[src/rtl/ifetch.sv]
// Fetch stage between the PC and decode: req/ack to instruction memory, DEPTH-entry output FIFO.
// Optional IFETCH_ALIGN_CHK_EN turns a misaligned PC into a sticky fault instead of a fetch.
module ifetch #(
    parameter int DEPTH = 2
) (
    input  logic        ifetch_clk,
    input  logic        ifetch_rst,
    input  logic [31:0] ifetch_pc,
    output logic        ifetch_pc_adv,
    input  logic        ifetch_flush,
    output logic        ifetch_mem_req,
    output logic [31:0] ifetch_mem_addr,
    input  logic        ifetch_mem_ack,
    input  logic [31:0] ifetch_mem_rdata,
    output logic [31:0] ifetch_inst,
    output logic [31:0] ifetch_inst_pc,
    output logic        ifetch_valid,
    input  logic        ifetch_ready,
    output logic        ifetch_fault
);

    localparam int PTR_W = $clog2(DEPTH);
    localparam logic [PTR_W:0] FULL = (PTR_W + 1)'(DEPTH);

    typedef enum logic [1:0] {
        IDLE,
        REQ,
        ADV,
        DRAIN
    } state_t;

    state_t           state;
    logic [31:0]      inst_mem [DEPTH];
    logic [31:0]      pc_mem   [DEPTH];
    logic [PTR_W-1:0] wr_ptr;
    logic [PTR_W-1:0] rd_ptr;
    logic [PTR_W:0]   count;
    logic             issue_ok;
    logic             push;
    logic             pop;

    assign push          = (state == REQ) && ifetch_mem_ack && !ifetch_flush;
    assign pop           = ifetch_valid && ifetch_ready && !ifetch_flush;
    assign ifetch_valid  = (count != '0);
    assign ifetch_inst   = inst_mem[rd_ptr];
    assign ifetch_inst_pc = pc_mem[rd_ptr];
    assign ifetch_pc_adv = (state == ADV) && !ifetch_flush;

`ifdef IFETCH_ALIGN_CHK_EN
    logic fault;
    logic misaligned;

    assign misaligned   = (ifetch_pc[1:0] != 2'b00);
    assign issue_ok     = !fault && !misaligned;
    assign ifetch_fault = fault;

    // Sticky until a redirect supplies a new PC; blocks issue while set.
    always_ff @(posedge ifetch_clk or posedge ifetch_rst) begin
        if (ifetch_rst) begin
            fault <= 1'b0;
        end else if (ifetch_flush) begin
            fault <= 1'b0;
        end else if (state == IDLE && misaligned) begin
            fault <= 1'b1;
        end
    end
`else
    assign issue_ok     = 1'b1;
    assign ifetch_fault = 1'b0;
`endif

    always_ff @(posedge ifetch_clk or posedge ifetch_rst) begin
        if (ifetch_rst) begin
            state           <= IDLE;
            ifetch_mem_req  <= 1'b0;
            ifetch_mem_addr <= '0;
        end else begin
            case (state)
                IDLE: begin
                    if (!ifetch_flush && issue_ok && count < FULL) begin
                        state           <= REQ;
                        ifetch_mem_req  <= 1'b1;
                        ifetch_mem_addr <= ifetch_pc & 32'hFFFF_FFFC;
                    end
                end
                REQ: begin
                    // A flushed request must still see its ack before the bus is free again.
                    if (ifetch_mem_ack) begin
                        ifetch_mem_req <= 1'b0;
                        state          <= ifetch_flush ? IDLE : ADV;
                    end else if (ifetch_flush) begin
                        state <= DRAIN;
                    end
                end
                ADV: begin
                    state <= IDLE;
                end
                DRAIN: begin
                    if (ifetch_mem_ack) begin
                        ifetch_mem_req <= 1'b0;
                        state          <= IDLE;
                    end
                end
                default: begin
                    state <= IDLE;
                end
            endcase
        end
    end

    // Flush outranks push and pop; issue is gated on count so the FIFO never overflows.
    always_ff @(posedge ifetch_clk or posedge ifetch_rst) begin
        if (ifetch_rst) begin
            wr_ptr <= '0;
            rd_ptr <= '0;
            count  <= '0;
            for (int i = 0; i < DEPTH; i++) begin
                inst_mem[i] <= '0;
                pc_mem[i]   <= '0;
            end
        end else if (ifetch_flush) begin
            wr_ptr <= '0;
            rd_ptr <= '0;
            count  <= '0;
        end else begin
            if (push) begin
                inst_mem[wr_ptr] <= ifetch_mem_rdata;
                pc_mem[wr_ptr]   <= ifetch_mem_addr;
                wr_ptr           <= wr_ptr + 1'b1;
            end
            if (pop) begin
                rd_ptr <= rd_ptr + 1'b1;
            end
            case ({push, pop})
                2'b10:   count <= count + 1'b1;
                2'b01:   count <= count - 1'b1;
                default: count <= count;
            endcase
        end
    end

endmodule

[config.mk]
export PLATFORM = ihp-sg13g2
export DESIGN_NAME = ifetch
export DESIGN_NICKNAME = d
export VERILOG_FILES = /design/src/rtl/ifetch.sv
export SDC_FILE = /design/constraint.sdc
export NUM_CORES = 1
export LEC_CHECK = 0
export ABC_CLOCK_PERIOD_IN_PS = 6050
export BUFFER_PORTS_ARGS = -buffer_cell sg13g2_buf_1
export CAP_MARGIN = 5
export CORE_MARGIN = 20
export CORE_UTILIZATION = 55
export DETAILED_ROUTE_END_ITERATION = 6
export PLACE_DENSITY = 0.84
export SLEW_MARGIN = 20
export SYNTH_ARGS = -nofsm -noshare
export SYNTH_HDL_FRONTEND = slang
export SYNTH_SLANG_ARGS = --single-unit
[constraint.sdc]
create_clock -name ifetch_clk -period 6.05 [get_ports ifetch_clk]
set_clock_uncertainty 0.15 [all_clocks]
set_input_delay 0.605 -clock ifetch_clk [delete_from_list [all_inputs] [get_ports ifetch_clk]]
set_output_delay 0.605 -clock ifetch_clk [all_outputs]
set_load 0.02 [all_outputs]
[ihp-sg13g2_excerpts/config.mk]
# Excerpt of ihp-sg13g2/config.mk
# The design's config.mk overrides what is set with ?=.
export DONT_USE_CELLS += \
sg13g2_lgcp_1 \
sg13g2_sighold \
sg13g2_slgcp_1 \
sg13g2_dfrbp_2
export MIN_ROUTING_LAYER    ?= Metal2
export MAX_ROUTING_LAYER    ?= Metal5
[ihp-sg13g2_excerpts/tech.lef]
# Excerpt of ihp-sg13g2/lef/sg13g2_tech.lef
LAYER Metal1
  TYPE ROUTING ;
  DIRECTION HORIZONTAL ;
  PITCH 0.42 ;
  WIDTH 0.16 ;
END Metal1
LAYER Metal2
  TYPE ROUTING ;
  DIRECTION VERTICAL ;
  PITCH 0.48 ;
  WIDTH 0.20 ;
END Metal2
LAYER Metal3
  TYPE ROUTING ;
  DIRECTION HORIZONTAL ;
  PITCH 0.42 ;
  WIDTH 0.20 ;
END Metal3
LAYER Metal4
  TYPE ROUTING ;
  DIRECTION VERTICAL ;
  PITCH 0.48 ;
  WIDTH 0.20 ;
END Metal4
LAYER Metal5
  TYPE ROUTING ;
  DIRECTION HORIZONTAL ;
  PITCH 0.42 ;
  WIDTH 0.20 ;
END Metal5
# Excerpt of ihp-sg13g2/lef/sg13g2_stdcell.lef
SITE CoreSite
  CLASS CORE ;
  SIZE 0.48 BY 3.78 ;
END CoreSite
[ihp-sg13g2_excerpts/setRC.tcl]
# Excerpt of ihp-sg13g2/setRC.tcl
# kohm/um and pF/um, for estimates until the routed wires are extracted.
set_layer_rc -layer Metal2 -resistance 2.53519E-03 -capacitance 1.69121E-04
set_layer_rc -layer Metal3 -resistance 1.54329E-03 -capacitance 1.82832E-04
set_layer_rc -layer Metal4 -resistance 6.31424E-04 -capacitance 1.66454E-04
set_layer_rc -layer Metal5 -resistance 6.84051E-04 -capacitance 8.57431E-05
set_wire_rc -signal -resistance 2.07259E-03 -capacitance 1.73072E-04
set_wire_rc -clock -resistance 2.48603E-03 -capacitance 1.44812E-04
[ihp-sg13g2_excerpts/cells.lib]
/* An excerpt, not the whole library; the values are those that the flow read. Cells: for some kinds
   of gate, the type with the most instances after synthesis. Some cells of the worst setup path
   after layout are included. Some of that path's arcs have their delay table, with only the index
   points near the path's slews and loads. Of an arc's conditions, only those that set its delay on
   the path are kept. Further tables are examples, with their first few index points only.
   Everything else is left out. */
/* ihp-sg13g2/lib/sg13g2_stdcell_typ_1p20V_25C.lib */
library (sg13g2_stdcell_typ_1p20V_25C) {
  delay_model : table_lookup;
  capacitive_load_unit (1,pf);
  leakage_power_unit : "1pW";
  time_unit : "1ns";
  voltage_unit : "1V";
  nom_temperature : 25;
  nom_voltage : 1.2;
  operating_conditions (sg13g2_stdcell_typ_1p20V_25C) {
    process : 1;
    temperature : 25;
    voltage : 1.2;
  }
  lu_table_template (TIMING_DELAY_7x7ds1) {
    variable_1 : input_net_transition;
    variable_2 : total_output_net_capacitance;
  }
  power_lut_template (passive_POWER_7x1ds1) {
    variable_1 : input_transition_time;
  }
  cell (sg13g2_buf_1) {
    area : 7.2576;
    pin (X) {
      direction : "output";
      function : "A";
      timing () {
        related_pin : "A";
        timing_sense : positive_unate;
        timing_type : combinational;
        cell_rise (TIMING_DELAY_7x7ds1) {
          index_1 ("0.0186, 0.0966, 0.174, 0.3294, 0.6408");
          index_2 ("0.001, 0.0234, 0.039, 0.0648");
          values ( \
            "0.0497009, 0.115315, 0.158891, 0.230819", \
            "0.0829743, 0.149228, 0.192875, 0.26469", \
            "0.103788, 0.170779, 0.214343, 0.286279", \
            "0.132908, 0.202704, 0.246186, 0.317797", \
            "0.172056, 0.249008, 0.292117, 0.363637" \
          );
        }
      }
    }
    pin (A) {
      direction : "input";
      capacitance : 0.00226339;
    }
  }
  cell (sg13g2_buf_16) {
    area : 45.36;
    cell_leakage_power : 1385.39;
    pin (X) {
      direction : "output";
      function : "A";
    }
    pin (A) {
      direction : "input";
      capacitance : 0.0170499;
    }
  }
  cell (sg13g2_dfrbpq_1) {
    area : 48.9888;
    cell_leakage_power : 510.516;
    pin (Q) {
      direction : "output";
      function : "IQ";
    }
    pin (CLK) {
      direction : "input";
      capacitance : 0.00276968;
      internal_power () {
        rise_power (passive_POWER_7x1ds1) {
          index_1 ("0.0186, 0.0966");
          values ( \
            "0.0110468, 0.0106605" \
          );
        }
      }
    }
    pin (D) {
      direction : "input";
      capacitance : 0.00141962;
    }
    pin (RESET_B) {
      direction : "input";
      capacitance : 0.00508666;
    }
    ff (IQ,IQN) {
      clear : "RESET_B'";
      clocked_on : "CLK";
      next_state : "D";
    }
  }
  cell (sg13g2_inv_1) {
    area : 5.4432;
    cell_leakage_power : 63.0032;
    pin (Y) {
      direction : "output";
      function : "!(A)";
    }
    pin (A) {
      direction : "input";
      capacitance : 0.00286745;
    }
  }
  cell (sg13g2_mux2_1) {
    area : 18.144;
    cell_leakage_power : 246.339;
    pin (X) {
      direction : "output";
      function : "(!S*A0)+(S*A1)";
    }
    pin (A0) {
      direction : "input";
      capacitance : 0.00278055;
    }
    pin (A1) {
      direction : "input";
      capacitance : 0.00288461;
    }
    pin (S) {
      direction : "input";
      capacitance : 0.00505031;
    }
  }
  cell (sg13g2_mux2_2) {
    area : 19.9584;
    pin (X) {
      direction : "output";
      function : "(!S*A0)+(S*A1)";
      timing () {
        related_pin : "S";
        timing_sense : negative_unate;
        timing_type : combinational;
        when : "(A0 * !A1)";
        cell_fall (TIMING_DELAY_7x7ds1) {
          index_1 ("0.174, 0.3294, 0.6408");
          index_2 ("0.001, 0.0468, 0.078");
          values ( \
            "0.214624, 0.293276, 0.331283", \
            "0.245266, 0.323874, 0.36169", \
            "0.28999, 0.36845, 0.406695" \
          );
        }
      }
    }
    pin (A0) {
      direction : "input";
      capacitance : 0.00277208;
    }
    pin (A1) {
      direction : "input";
      capacitance : 0.00287527;
    }
    pin (S) {
      direction : "input";
      capacitance : 0.00504218;
    }
  }
  cell (sg13g2_nand2b_1) {
    area : 9.072;
    cell_leakage_power : 128.618;
    pin (Y) {
      direction : "output";
      function : "!(!A_N*B)";
    }
    pin (A_N) {
      direction : "input";
      capacitance : 0.00224218;
    }
    pin (B) {
      direction : "input";
      capacitance : 0.00302537;
    }
  }
  cell (sg13g2_nand3b_1) {
    area : 12.7008;
    pin (Y) {
      direction : "output";
      function : "!(!A_N*B*C)";
      timing () {
        related_pin : "B";
        timing_sense : negative_unate;
        timing_type : combinational;
        cell_fall (TIMING_DELAY_7x7ds1) {
          index_1 ("0.0186, 0.0966");
          index_2 ("0.0234, 0.039, 0.0648");
          values ( \
            "0.19242, 0.285745, 0.439816", \
            "0.225939, 0.319727, 0.47418" \
          );
        }
      }
    }
    pin (A_N) {
      direction : "input";
      capacitance : 0.00222256;
    }
    pin (B) {
      direction : "input";
      capacitance : 0.00297309;
    }
    pin (C) {
      direction : "input";
      capacitance : 0.00298984;
    }
  }
  cell (sg13g2_nor3_2) {
    area : 16.3296;
    pin (Y) {
      direction : "output";
      function : "!(A+B+C)";
      timing () {
        related_pin : "C";
        timing_sense : negative_unate;
        timing_type : combinational;
        cell_rise (TIMING_DELAY_7x7ds1) {
          index_1 ("0.174, 0.3294, 0.6408, 1.263");
          index_2 ("0.0468, 0.078");
          values ( \
            "0.313448, 0.451341", \
            "0.372808, 0.514885", \
            "0.469908, 0.631673", \
            "0.606864, 0.806901" \
          );
        }
      }
    }
    pin (A) {
      direction : "input";
      capacitance : 0.00575969;
    }
    pin (B) {
      direction : "input";
      capacitance : 0.0057518;
    }
    pin (C) {
      direction : "input";
      capacitance : 0.00557185;
    }
  }
}
Yosys cells after proc, flatten, opt, wreduce, memory -nomap -nowiden
Index checks and enable logic that the tools add are counted.
{ "word_totals": {"ff_bits": 165, "in_bits": 69, "out_inout_bits": 100} }
{ "classes": {"n_addsub": 4, "order_cmp": 4, "eq_ne": 9, "mux": 25, "bitwise_logic": 3, "reduce_logical": 19} }
{ "ops": {"columns": ["operator", "count"], "rows": [
  ["$mux W32", 7],
  ["$bwmux W64", 2],
  ["$demux W32 S1", 1],
  ["$mux W2", 6],
  ["$pmux W2 S4", 1],
  ["$reduce_bool A2 Y1", 4],
  ["$logic_and A1 B1 Y1", 7],
  ["$eq A2 B2 Y1 const B", 3],
  ["$mux W1", 6],
  ["$reduce_and A3 Y1", 2],
  ["$eq A2 B1 Y1 const B", 2],
  ["$ge A2 B2 Y1 const B", 2],
  ["$ne A2 B2 Y1 const B", 2],
  ["$not A1 Y2", 2],
  ["$pmux W2 S2", 1],
  ["$reduce_and A2 Y1", 2],
  ["$ne A3 B3 Y1 const B", 1],
  ["$reduce_bool A3 Y1", 1],
  ["$add A1 B1 Y1 const B", 2],
  ["$add A2 B1 Y2 const B", 1],
  ["$logic_not A2 Y1", 1],
  ["$lt A2 B1 Y1 const B", 1],
  ["$lt A2 B2 Y1 const B", 1],
  ["$ne A2 B1 Y1 const B", 1],
  ["other kinds (5)", 5]
]} }

Logic depth before layout (Yosys ltp)
{ "depth": {"word_depth": 6, "ltp_mapped": 7, "mapped_depth_nobuf": 3} }

Worst setup path before layout
OpenSTA, ideal clock, no wires.
{ "synth_path": {"kind": "input-to-output", "startpoint": "in ifetch_flush", "endpoint": "out ifetch_pc_adv", "t_arrival_ps": 900, "required_ps": 5295, "path_slack_ps": 4395, "cell_stages": 2, "path_cell_list": "buf_8 -> nor3_1"} }
{ "synth_between": {"elab_chain_cells": 2} }
{ "synth_rtl": {"columns": ["element", "line_no", "source"], "rows": [
  ["from (decl)", "10", "input logic ifetch_flush,"],
  ["$logic_not A1 Y1", "47", "assign ifetch_pc_adv = (state == ADV) && !ifetch_flush;"],
  ["$logic_and A1 B1 Y1", "47", null],
  ["to (decl)", "9", "output logic ifetch_pc_adv,"]
]} }
Every way passes these cells.

Worst setup path after layout
{ "layout_path": {"startpoint": "in ifetch_mem_ack", "endpoint": "reg inst_mem[29] in the netlist's numbering"} }
{ "layout_between": {"elab_chain_cells": 3} }
{ "layout_rtl": {"columns": ["element", "line_no", "source"], "rows": [
  ["from (decl)", "13", "input logic ifetch_mem_ack,"],
  ["$logic_and A1 B1 Y1 (2 in a row)", "42", "assign push = (state == REQ) && ifetch_mem_ack && !ifetch_flush;"],
  ["$reduce_and A2 Y1 (no source line)", null, null],
  ["to (signal, indexed assignment)", "127", "inst_mem[wr_ptr] <= ifetch_mem_rdata;"],
  ["to (decl)", "33", "logic [31:0] inst_mem [DEPTH];"]
]} }
Every way passes these cells.
A chain may end at the register's enable or synchronous reset.

Use of the excerpt's cells after synthesis
{ "synth_cell_usage": {"columns": ["cell", "count", "area_um2"], "rows": [
  ["mux2_1", 212, 3846.5],
  ["dfrbpq_1", 161, 7887.2],
  ["buf_16", 12, 544.3],
  ["buf_1", 11, 79.8],
  ["inv_1", 6, 32.7],
  ["mux2_2", 4, 79.8],
  ["nand2b_1", 4, 36.3],
  ["nand3b_1", 3, 38.1],
  ["nor3_2", 2, 32.7],
  ["types not in the excerpt (17)", 30, 413.7],
  ["all cells", 445, 12991.1]
]} }

Cell delays on the worst setup path of the routed design
Loads are pin plus wire capacitance. Wire resistance can move a delay away from a plain table lookup.
{ "layout_path_start": {"kind": "input-to-reg", "input_arrival_ns": 0.6050} }
{ "layout_arcs": {"columns": ["cell", "arc", "edges", "wire_delay_in_ns", "input_transition_ns", "load_pF", "cell_delay_ns"], "rows": [
  ["buf_1", "A->X", "rise->rise", 0.0002, 0.0004, 0.0175, 0.0900],
  ["nand3b_1", "B->Y", "rise->fall", 0.0001, 0.0784, 0.0403, 0.3189],
  ["nor3_2", "C->Y", "fall->rise", 0.0009, 0.3477, 0.0524, 0.4037],
  ["buf_1", "A->X", "rise->rise", 0.0008, 0.3794, 0.0415, 0.2600],
  ["buf_1", "A->X", "rise->rise", 0.0009, 0.1755, 0.0580, 0.2671],
  ["buf_1", "A->X", "rise->rise", 0.0010, 0.2407, 0.0491, 0.2556],
  ["buf_1", "A->X", "rise->rise", 0.0001, 0.2053, 0.0430, 0.2314],
  ["mux2_2", "S->X", "rise->fall", 0.0006, 0.1805, 0.0022, 0.2180]
]} }
{ "layout_path_end": {"t_arrival_ns": 2.6544, "required_ns": 6.1496, "path_slack_ns": 3.4952} }

==> metrics.csv <==
stage,metric,value,unit
status,status,"finished, violations left",
status,violated checks,max-fanout violations,
detailed_routing,Metal2 Wirelength,12.2,mm
setup_path,Worst Reg2Reg Path Length in Cells,7,
sta,# setup viols final,0,
global_route,initial antenna violation count,0,
setup_path,FF-to-FF setup slack,3.56,ns
sta,max-fanout violation count,1,
setup_path,"Data arrival, critical path",2.65,ns
sta,RSZ-0062 raised after global routing,false,
sta,Final Hold Viols,0,
clock_network,CTS sink cnt,161,
layout,Antenna Cells,0,
setup_path,crit end category,flop,
floorplanning,die height,194,µm
setup_path,max incr delay on CP,0.40,ns
pwr,peak supply drop,2.81,mV
sta,setup TNS,0,ns
setup_path,Required @ worst endpoint,6.15,ns
detailed_routing,Metal4 wire len,175,µm
placed_design,port buffer count,161,
sta,worst hold slack,0.164,ns
floorplanning,die area,0.0375,mm²
setup_path,Setup Crit Path Kind,primary input to flop,
setup_path,RR Endpoint,inst_mem[29],
yosys,"Warnings, synthesis",1,
min_path,Hold/Removal Path Class,flop to flop,
placed_design,RePlAce Congestion,0.578,
sta,Worst-Margin Slew,0.411,ns
detailed_routing,Metal3 Routed Length,10.7,mm
layout,Non-Filler Instances,687,
clock_network,Hold Buf Count CTS,0,
min_path,Hold EP,inst_mem[55],
layout,Util after Layout,67.8,%
clock_network,setup bufs post-CTS,0,
pwr,LEAKAGE,580,nW
global_route,Tot GR Track Use,8.34,%
sta,Pins Over Slew Limit,0,
floorplanning,Ports,169,
layout,nets@finish,757,
detailed_routing,ANT nets after route,0,
clock_network,post_cts resized,0,
run,max_cap viols,0,
global_route,largest net degree at the start of global routing,17,
yosys,Synth Cell Area,0.0130,mm²
setup_path,Worst Path Buf+Inv,5,
sta,Final period util,42.2,%
setup_path,CP Launch Type,primary input,
floorplanning,CORE AREA,0.0226,mm²
setup_path,cell mode on critical path,buf_1,
sta,Rel. slew slack,83.6,%
setup_path,reg2reg start,state[0],
yosys,Synth cell types,26,
detailed_routing,total number of vias,4171,
clock_network,Root Buffer,buf_8,
yosys,Mapped Cells,445,
clock_network,Num CTS Buffers,49,
min_path,WHS Path Cells,1,
yosys,post-synthesis sequential area ratio,60.7,%
setup_path,top cell family by delay on the critical path,buffers and inverters,
setup_path,CP cell instances,"buf_1, nand3b_1, nor3_2, buf_1, buf_1, buf_1, buf_1, mux2_2",
clock_network,htree depth,5,
detailed_routing,Via-to-Cell Ratio,6.07,
layout,layout cell share with drive strength beyond 1,8.30,%
sta,fmax,0.391,GHz
sta,Tmin final,2.55,ns
detailed_routing,DR pass1 iterations,5,
floorplanning,# Taps,0,
clock_network,"Reg clk slew, reported paths",0.03,ns
detailed_routing,final WL,23.0,mm
detailed_routing,Starting DRT DRC Count,137,
clock_network,"Clk Latency, worst-skew pair",0.37,ns
clock_network,CTS Buffer Depth,3,
detailed_routing,per-cell routed wire length,33.5,µm
yosys,"flops & latches, synth",161,
clock_network,CTS tree,built,
detailed_routing,post-route DRC violation count,0,
floorplanning,FP Rows,39,
placed_design,DP HPWL,17.4,mm
pwr,pwr/cell area,279,mW/mm²
global_route,first-pass GRT wire length,35.1,mm
min_path,Hold Crit Start,inst_mem[55],
global_route,number of global-route vias before repair,4796,
setup_path,Crit-path slowest cell,nor3_2,
floorplanning,die width,194,µm
layout,P&R area growth vs syn,17.9,%
yosys,Syn Area/Cell,29.2,µm²
floorplanning,Starting Density,57.6,%
global_route,grt ovf,0,
placed_design,Cells after DPL,637,
setup_path,CP Max Fanout,8,
[worst register-to-register path, stage by stage (launching register included)]
cell and delay, ns:
dfrbpq_1 0.25, nand3b_1 0.34, nor3_2 0.40, buf_1 0.26, buf_1 0.27, buf_1 0.26
buf_1 0.23, mux2_2 0.22
[logic make-up (layout without fill, tap and decap cells)]
family,count (synthesis),in the layout,share of synthesized area [%]
simple gates,19,19,1.61
buf+inv,38,276,6.51
compound gates,7,7,0.559
other cells,1,5,0.0559
xor+xnor,3,3,0.335
flops,161,161,60.7
mux,216,216,30.2
[cells in the final DEF (no fill, tap or decap)]
cell type and n:
inv_1 7, tielo 5, buf_1 220, nor3_1 2, a21oi_1 2, a21o_1 1
nand2b_1 4, xor2_1 1, buf_8 33, mux2_2 4, and2_1 1, buf_16 16
nor3_2 2, xnor2_1 2, dfrbpq_1 161, nand3b_1 3, nor2_1 3, o21ai_1 3
nand2_1 1, mux2_1 212, a221oi_1 1, and3_1 1, nor4_2 1, or2_2 1
[report_power, final]
part / switching [mW] / internal [mW]
Sequential: 0.189 / 2.07
Combinational: 0.429 / 0.452
Clock: 0.345 / 0.784
[per-layer routing]
metal	up-vias	track usage, %	part of all wire (%)
Metal1	2210	-	-
Metal2	1932	20.4	53
Metal3	29	13.7	46
Metal4	0	0	0.76
Metal5	-	0	0
[area by class of cell]
class                      instances  area, µm²
multi-input combinational        245       4250
sequential                       161       7890
inverter                           6       32.7
timing repair buffer             220       1600
fill                             953       7260
clock buffer                      49       1500
clock inverter                     1       5.44
tie                                5       36.3
[cell usage after synthesis (all sizes together)]
library cell | count | area, µm²
mux2 | 216 | 3930
dfrbpq | 161 | 7890
buf | 32 | 813
inv | 6 | 32.7
nand2b | 4 | 36.3
nor3 | 4 | 50.8
nand3b | 3 | 38.1
nor2 | 3 | 21.8
o21ai | 3 | 27.2
a21oi | 2 | 18.1
xnor2 | 2 | 29.0
a21o | 1 | 12.7
a221oi | 1 | 14.5
and2 | 1 | 9.07
and3 | 1 | 12.7
nand2 | 1 | 7.26
nor4 | 1 | 21.8
or2 | 1 | 10.9
tielo | 1 | 7.26
xor2 | 1 | 14.5
[through the flow]
stage                     power (mW)  setup slack, ns  area [µm²]
after CTS                       4.30             3.48       15300
after detailed placement        3.16             3.09       13800
after floorplan                 2.88             2.35       13000
after global placement          3.12             3.17       13800
after global routing            4.45             3.36       15300
final                           4.27             3.50       15300
[worst max path at each step]
stage / start / depth (start not counted) / slack (ns) / endpoint
floorplan: ifetch_rst / 1 / 2.35 / count[0]
global placement: ifetch_mem_ack / 8 / 3.17 / inst_mem[29]
detailed placement: ifetch_mem_ack / 8 / 3.09 / inst_mem[29]
CTS: rd_ptr / 5 / 3.48 / ifetch_inst_pc[5]
global route: rd_ptr / 5 / 3.36 / ifetch_inst_pc[5]
finish: ifetch_mem_ack / 8 / 3.50 / inst_mem[29]
[sequential cells by signal, indices dropped and copies added (netlist names)]
register and count:
state 2, rd_ptr 1, inst_mem 64, ifetch_mem_req 1, wr_ptr 1, count 2
ifetch_mem_addr 30, pc_mem 60
No activity file was read; power rests on OpenSTA's default activity.
